### src/rtl/event_counter_pkg.sv
// Shared constants and helpers for the up/down event counter.
package event_counter_pkg;

   localparam bit WRAP_MODE = 1'b1;
   localparam bit SAT_MODE  = 1'b0;

   typedef enum logic [1:0] {
      OP_HOLD,
      OP_LOAD,
      OP_UP,
      OP_DOWN
   } op_e;

   function automatic logic [31:0] clamp(input logic [31:0] value,
                                         input logic [31:0] limit);
      return (value > limit) ? limit : value;
   endfunction

endpackage

### src/rtl/sync_edge_detect.sv
// Synchronises an asynchronous strobe into clk and emits a one-cycle pulse on its rising edge.
module sync_edge_detect #(
   parameter int SYNC_STAGES = 2
) (
   input  logic clk,
   input  logic reset,
   input  logic din,
   output logic rise
);

   logic [SYNC_STAGES-1:0] sync_q;
   logic                   prev_q;

   // NOTE: clocked state uses non-blocking assignments so every flop samples pre-edge values.
   always_ff @(posedge clk or posedge reset) begin
      if (reset) begin
         sync_q <= '0;
         prev_q <= 1'b0;
      end else begin
         sync_q <= {sync_q[SYNC_STAGES-2:0], din};
         prev_q <= sync_q[SYNC_STAGES-1];
      end
   end

   assign rise = sync_q[SYNC_STAGES-1] & ~prev_q;

endmodule

### src/rtl/event_counter.sv
// Up/down event counter: synchronised inc/dec strobes, synchronous load,
// wrap or saturate at 0 / MAX_COUNT, registered terminal-count pulse.
module event_counter
   import event_counter_pkg::*;
#(
   parameter int              WIDTH       = 16,
   parameter longint unsigned MAX_COUNT   = (64'd1 << WIDTH) - 64'd1,
   parameter bit              WRAP        = WRAP_MODE,
   parameter int              SYNC_STAGES = 2
) (
   input  logic             clk,
   input  logic             reset,
   input  logic             inc,
   input  logic             dec,
   input  logic             load,
   input  logic [WIDTH-1:0] load_value,
   output logic [WIDTH-1:0] count,
   output logic             tc,
   output logic             at_max,
   output logic             at_zero
);

   localparam logic [WIDTH-1:0] LIMIT = WIDTH'(MAX_COUNT);

   logic             up_ev;
   logic             dn_ev;
   op_e              op;
   logic [WIDTH-1:0] count_d;
   logic             tc_d;

   sync_edge_detect #(.SYNC_STAGES(SYNC_STAGES)) u_inc_sync (
      .clk   (clk),
      .reset (reset),
      .din   (inc),
      .rise  (up_ev)
   );

   sync_edge_detect #(.SYNC_STAGES(SYNC_STAGES)) u_dec_sync (
      .clk   (clk),
      .reset (reset),
      .din   (dec),
      .rise  (dn_ev)
   );

   // Load wins outright; simultaneous up and down events cancel.
   always_comb begin
      op = OP_HOLD;
      if (load) begin
         op = OP_LOAD;
      end else if (up_ev ^ dn_ev) begin
         op = up_ev ? OP_UP : OP_DOWN;
      end
   end

   always_comb begin
      // NOTE: defaults first so every path assigns both outputs and no latch is inferred.
      count_d = count;
      tc_d    = 1'b0;
      unique case (op)
         OP_LOAD: count_d = WIDTH'(clamp(32'(load_value), 32'(LIMIT)));
         OP_UP: begin
            if (count < LIMIT) begin
               count_d = count + WIDTH'(1);
            end else begin
               tc_d = 1'b1;
               if (WRAP == WRAP_MODE) count_d = '0;
            end
         end
         OP_DOWN: begin
            if (count > '0) begin
               count_d = count - WIDTH'(1);
            end else begin
               tc_d = 1'b1;
               if (WRAP == WRAP_MODE) count_d = LIMIT;
            end
         end
         default: ;
      endcase
   end

   always_ff @(posedge clk or posedge reset) begin
      if (reset) begin
         count <= '0;
         tc    <= 1'b0;
      end else begin
         count <= count_d;
         tc    <= tc_d;
      end
   end

   assign at_max  = (count == LIMIT);
   assign at_zero = (count == '0);

endmodule

### config.mk
export PLATFORM = ihp-sg13g2
export DESIGN_NAME = event_counter
export DESIGN_NICKNAME = d
export VERILOG_FILES = /design/src/rtl/event_counter_pkg.sv /design/src/rtl/sync_edge_detect.sv /design/src/rtl/event_counter.sv
export SDC_FILE = /design/constraint.sdc
export NUM_CORES = 1
export LEC_CHECK = 0
export BUFFER_PORTS_ARGS = -buffer_cell sg13g2_buf_2
export CORE_ASPECT_RATIO = 0.9
export CORE_UTILIZATION = 50
export DETAILED_ROUTE_END_ITERATION = 8
export GPL_TIMING_DRIVEN = 0
export PLACE_DENSITY_LB_ADDON = 0.1
export SYNTH_ARGS = -nofsm -noshare
export SYNTH_HDL_FRONTEND = slang
export SYNTH_SLANG_ARGS = --single-unit
### constraint.sdc
create_clock -name clk -period 1.22 [get_ports clk]
set_clock_uncertainty 0.05 [all_clocks]
set_input_delay 0.122 -clock clk [delete_from_list [all_inputs] [get_ports clk]]
set_output_delay 0.122 -clock clk [all_outputs]
set_load 0.005 [all_outputs]
==> run summary, run 1 <==
WL final = 8.44 mm
Max-fanout violation count = 0
Number of I/O pins = 40
DR WL/cell = 28.0 um
GPL Wtd Cong = 0.483
Core area = 5450 um2
DR WL Metal3 = 3.46 mm
Yosys warnings = 1
Status = complete, but fails checks
Min Tclk post-route = 1.32 ns
Seq/Total Area, Yosys = 38.6%
Hold EP = count[6]
Synth Area per Inst = 14.6 um2
Synth area leaders = dfrbpq_1, nand3_1, o21ai_1
Unique cell type count in the Yosys netlist = 31
Clock Tree Buf Depth = 2
Worst hold start = load_value[6]
Clock root cell = buf_4
Worst-case reg-to-reg path depth = 7
Final hold violation count = 0
Grt total ovfl = 0
Start of the worst register-to-register path = count[8]
Data required, critical path = 1.23 ns
Synth top area share = 38.6%
Cells after synthesis = 200
Largest net degree at the start of global routing = 9
Tot Pwr = 2.11 mW
Final ANT Viol Nets = 0
Skew-Pair Late Insertion Delay = 0.20 ns
Hold-critical path depth = 3
Syn-to-layout area delta = 38.3%
Hpwl dp = 5.41 mm
Hold Crit Class = primary input to register
N_taps = 0
CP arrival = 1.33 ns
H-tree depth = 2
Initial core utilization = 53.5%
Endpoints failing setup = 7
GR peak layer = Metal2
Post-Syn Area = 2920 um2
Routed via count = 2057
Placed cell areas = 3370 um2
Initial antenna violation count = 0
Top_reg_cell synth = dfrbpq_1
Clock Sinks = 23
Final core occ = 74.0%
Layout net count = 323
CTS Buf Count = 5
Slowest CP cell = dfrbpq_2
Drt drc = 0
CP delay by family, top = simple AND/OR/NAND/NOR gates
Xor/xnor cell area share of the yosys netlist = 3.98%
Most common cell after layout, fill and taps aside = buf_2
Grt Metal4 use = 0.366%
Final std cells w/o fill = 301
First-pass GRT wire length = 12.3 mm
Fmax = 0.760 GHz
Crit path kind = register to register
Number of global-route vias before repair = 1870
CTS tree = done
CP max stage delay = 0.21 ns
WP buf/inv = 2
Post-synth top area cell = dfrbpq_1
Final period util = 108%
GRT Total Usage = 9.05%
Pwr dens = 522 nW/um2
Max_slew headroom = 90.2%
Wire length on Metal4 = 1.06 mm
RSZ-0062 raised after global routing = true
Flop-to-flop setup slack = -0.1 ns
CP endpoint kind = register
Clock slew at reported path FFs = 0.05 ns
Commonest non-fill, non-tap cells in the layout = buf_2, buf_1, nand3_1
PnR worst setup slack = -0.0960 ns
Die Height = 107 um
GR Util Metal2 = 24.6%
Fillcell total = 255
Worst R2R End = count[10]
Post-synthesis mux area share = 0.622%
Placed insts = 253
Worst-path fanout max = 4
Complex-gate fraction of the synthesized area = 18.0%
Lkg Pwr = 117 nW
Maximum vdd ir drop = 3.49 mV
Max-cap viol count = 0
Largest family of logic cells by synthesized area = simple AND/OR/NAND/NOR gates
Critical Path Source Type = register
Failing checks = setup timing
TritonRoute pass-1 iters = 4
Rows = 18
Post-DR vias/cell = 6.83
Design area = 4040 um2
Diode count = 0
Crit path cell chain = buf_8 -> buf_1 -> and2_1 -> nand4_1 -> nor4_1 -> a221oi_1 -> o21ai_1
Die W = 116 um
#FFs+latches synth = 23
Port bufs = 38
Slew @ Worst Pin = 0.246 ns
Syn Nets = 221
Metal3 Use GR = 13.3%
Die area = 12400 um2
WL Metal2 = 3.84 mm
Simple-Gate Fraction of Synth Area = 33.3%
Fraction of layout cells with a size suffix above 1 = 33.6%
1st-iter DRT viols = 291
Fin. max-slew vios = 0
## synth_stat cells (3+ instances only)
cell and instances:
or3_1 3, and2_1 7, xnor2_1 5, a21oi_1 7, nand3_1 18, xor2_1 3
or2_1 4, and3_1 5, buf_1 6, a22oi_1 8, a21o_1 7, a221oi_1 9
dfrbpq_1 23, nand2_1 12, nand4_1 8, nor2_1 11, nor4_2 3, inv_1 11
nor4_1 6, nor3_1 10, o21ai_1 17, buf_2 4, nand2b_1 3
## report_power, final
group	internal (mW)	switching (mW)	total (mW)
Combinational	0.276	0.273	0.550
Sequential	1.13	0.0900	1.22
Clock	0.154	0.178	0.332
## metrics by stage
| stage | setup TNS [ns] | setup WS, ns | hold WS [ns] |
|---|---|---|---|
| floorplan | 0 | 0.0149 | 0.104 |
| global placement | -2.45 | -0.265 | 0.134 |
| detailed placement | -4.30 | -0.430 | 0.134 |
| CTS | -0.0190 | -0.0190 | 0.0310 |
| global route | -0.949 | -0.161 | 0.0389 |
| finish | -0.297 | -0.0960 | 0.0382 |
## area by class of cell
cell class	count	area [um2]	area share [%]
plain buffers	7	74.4	1.84
clock buffers	5	72.6	1.80
clock inverters	1	5.44	0.135
inverters	11	59.9	1.48
multi-input cells	155	1720	42.7
flip-flops and latches	23	1150	28.4
repair buffers	99	954	23.6
## metal layers
metal / share of wire [%] / vias up
Metal1: - / 966
Metal2: 46 / 913
Metal3: 41 / 167
Metal4: 13 / 11
Metal5: 0.91 / -
## how the worst max path moves through the flow
stage,to,start,slack (ns),cells past startpoint
floorplan,count[15],count[3],0.01,5
global placement,count[7],u_inc_sync.sync_q[1],-0.26,6
detailed placement,count[7],u_inc_sync.sync_q[1],-0.43,7
CTS,at_max,count[8],-0.02,5
global route,count[10],count[8],-0.16,7
finish,count[10],count[8],-0.1,7
## repair_timing
action	CTS	global route
hold endpoints to repair	2	0
setup endpoints to repair	16	17
hold buffers	2	0
pin swaps	13	15
setup buffers	19	25
gates resized for setup	34	28
gates cloned	0	0
## sequential cells by signal, indices dropped and copies added, names as in the netlist
register / count
u_inc_sync.sync_q: 2
tc: 1
u_inc_sync.prev_q: 1
count: 16
u_dec_sync.prev_q: 1
u_dec_sync.sync_q: 2
## cell families after synthesis
group / after synthesis
buffers and inverters: 22
flip-flops: 23
AND/OR/NAND/NOR: 98
XOR/XNOR: 8
multiplexers: 1
AO/OA/AOI/OAI: 48
## worst reg2reg max path, stage by stage, from the launching register on
cell	delay, ns
dfrbpq_2	0.21
buf_8	0.08
buf_1	0.12
and2_1	0.12
nand4_1	0.20
nor4_1	0.21
a221oi_1	0.08
o21ai_1	0.11
Power figures use the tool's default switching activity.
==> run 2: changes to the inputs <==
Settings changed: CORE_MARGIN set to 17.
==> run 2 against run 1 <==
  * The flow still finishes with violations (setup timing)
  * Global-route usage down 0.14 points
  * Combinational power shrank 5.8%
  * Via count fell by 4.2%
  * Die area shrank 1.8%
  * Setup slack gained 0.066 ns
  * Critical path type is now register to output pin
==> run summary, run 2 (synthesized netlist as in run 1, its figures left out) <==
Flop-to-flop setup slack = -0.03 ns (was -0.1 ns)
Fmax = 0.800 GHz (was 0.760 GHz)
Lkg Pwr = 120 nW (was 117 nW)
CP arrival = 1.08 ns (was 1.33 ns)
H-tree depth = 2 (unchanged)
Worst R2R End = tc (was count[10])
Data required, critical path = 1.05 ns (was 1.23 ns)
Largest net degree at the start of global routing = 9 (unchanged)
Drt drc = 0 (unchanged)
Most common cell after layout, fill and taps aside = buf_2 (unchanged)
Number of I/O pins = 40 (unchanged)
Worst hold start = load_value[0] (was load_value[6])
Max-fanout violation count = 0 (unchanged)
Clock slew at reported path FFs = 0.05 ns (about the same)
Hold Crit Class = primary input to register (unchanged)
Crit path cell chain = buf_8 -> nand4_1 -> nor4_2 -> and3_1 -> buf_2 (was buf_8 -> buf_1 -> and2_1 -> nand4_1 -> nor4_1 -> a221oi_1 -> o21ai_1)
Final core occ = 72.4% (was 74.0%)
Wire length on Metal4 = 602 um (was 1.06 mm)
Hpwl dp = 5.48 mm (was 5.41 mm)
Worst-path fanout max = 3 (was 4)
PnR worst setup slack = -0.0299 ns (was -0.0960 ns)
Maximum vdd ir drop = 5.20 mV (was 3.49 mV)
Skew-Pair Late Insertion Delay = 0.20 ns (about the same)
Clock root cell = buf_4 (unchanged)
Pwr dens = 527 nW/um2 (was 522 nW/um2)
WL final = 8.04 mm (was 8.44 mm)
DR WL Metal3 = 3.53 mm (was 3.46 mm)
Number of global-route vias before repair = 1853 (was 1870)
Port bufs = 38 (unchanged)
Layout net count = 314 (was 323)
Max reg flops = 16 (unchanged)
Final std cells w/o fill = 292 (was 301)
Placed cell areas = 3370 um2 (unchanged)
Slowest CP cell = nor4_2 (was dfrbpq_2)
GPL Wtd Cong = 0.473 (was 0.483)
WL Metal2 = 3.88 mm (was 3.84 mm)
1st-iter DRT viols = 225 (was 291)
Diode count = 0 (unchanged)
Core area = 5450 um2 (unchanged)
Initial core utilization = 53.5% (unchanged)
Worst-case reg-to-reg path depth = 7 (unchanged)
GRT Total Usage = 8.91% (was 9.05%)
First-pass GRT wire length = 11.9 mm (was 12.3 mm)
Syn-to-layout area delta = 35.2% (was 38.3%)
Die Height = 106 um (was 107 um)
Max_slew headroom = 89.4% (was 90.2%)
Final period util = 102% (was 108%)
Failing checks = setup timing (unchanged)
CP Capture Point = at_max (was count[10])
Critical Path Source Type = register (unchanged)
Placed insts = 253 (unchanged)
RSZ-0062 raised after global routing = true (unchanged)
Fin. max-slew vios = 0 (unchanged)
CP endpoint kind = output pin (was register)
Die area = 12200 um2 (was 12400 um2)
Initial antenna violation count = 0 (unchanged)
CP max stage delay = 0.24 ns (was 0.21 ns)
Final hold violation count = 0 (unchanged)
Start of the worst register-to-register path = count[8] (unchanged)
Max-cap viol count = 0 (unchanged)
Start point of the critical path = count[8] (unchanged)
Final ANT Viol Nets = 0 (unchanged)
N_taps = 0 (unchanged)
Status = complete, but fails checks (unchanged)
Clock Sinks = 23 (unchanged)
Worst slack, placed = -0.417 ns (was -0.430 ns)
Tot Pwr = 2.08 mW (was 2.11 mW)
Commonest non-fill, non-tap cells in the layout = buf_2, buf_1, nand3_1 (unchanged)
Clock Tree Buf Depth = 2 (unchanged)
Top reg by flops = count (unchanged)
Crit path kind = register to output pin (was register to register)
Biggest regs = count x16, u_dec_sync.sync_q x2, u_inc_sync.sync_q x2 (unchanged)
TritonRoute pass-1 iters = 4 (unchanged)
Rows = 18 (unchanged)
CTS Buf Count = 5 (unchanged)
DR WL/cell = 27.5 um (was 28.0 um)
Grt total ovfl = 0 (unchanged)
Routed via count = 1971 (was 2057)
Slew @ Worst Pin = 0.266 ns (was 0.246 ns)
Die W = 115 um (was 116 um)
CTS tree = done (unchanged)
Design area = 3950 um2 (was 4040 um2)
Top sig layer = Metal5 (unchanged)
Endpoints failing setup = 4 (was 7)
Fillcell total = 261 (was 255)
Post-DR vias/cell = 6.75 (was 6.83)
Fraction of layout cells with a size suffix above 1 = 33.9% (was 33.6%)
Min Tclk post-route = 1.25 ns (was 1.32 ns)
run 2: area by class of cell:
type	instances	area (um2)	area share, %
Sequential cell	23	1150	29.1
Buffer	7	59.9	1.52
Multi-Input combinational cell	155	1740	44.0
Inverter	11	59.9	1.52
Clock inverter	1	5.44	0.138
Clock buffer	5	72.6	1.84
Timing Repair Buffer	90	865	21.9
run 2: where the power goes:
part | internal, mW | switching [mW]
combinational | 0.258 | 0.260
sequential | 1.13 | 0.0948
clock | 0.154 | 0.178
total | 1.55 | 0.533
run 2: worst min-delay path by stage:
stage                            to  slack [ns]  depth (start not counted)
2_1_floorplan  u_dec_sync.sync_q[0]        0.10                          0
3_3_place_gp   u_inc_sync.sync_q[1]        0.13                          0
3_5_place_dp   u_inc_sync.sync_q[1]        0.13                          0
4_1_cts                    count[0]        0.03                          3
5_1_grt                    count[2]        0.04                          3
6_report                   count[0]        0.04                          3
run 2: through the flow:
step | hold WS (ns) | TNS, ns
global placement | 0.134 | -2.45
detailed placement | 0.134 | -4.41
global route | 0.0396 | -0.765
floorplan | 0.104 | 0
finish | 0.0352 | -0.0891
CTS | 0.0332 | -0.0142
run 2: critical path, delay by kind of cell, from the launching register on:
kind,cells,cell delay [ns]
simple gates,3,0.53
flops,1,0.20
buf+inv,2,0.14
run 2: layer usage:
metal | up-vias | global-route usage, %
Metal5 | - | 0
Metal4 | 4 | 0.553
Metal3 | 111 | 13.6
Metal2 | 910 | 22.6
Metal1 | 946 | -
run 2: what timing repair did:
item / 4_1_cts / 5_1_grt
setup buffers: 18 / 17
resized for setup: 36 / 20
hold endpoints to repair: 2 / 0
endpoints found under the setup margin: 17 / 17
hold buffers: 2 / 0
pin swaps: 10 / 15
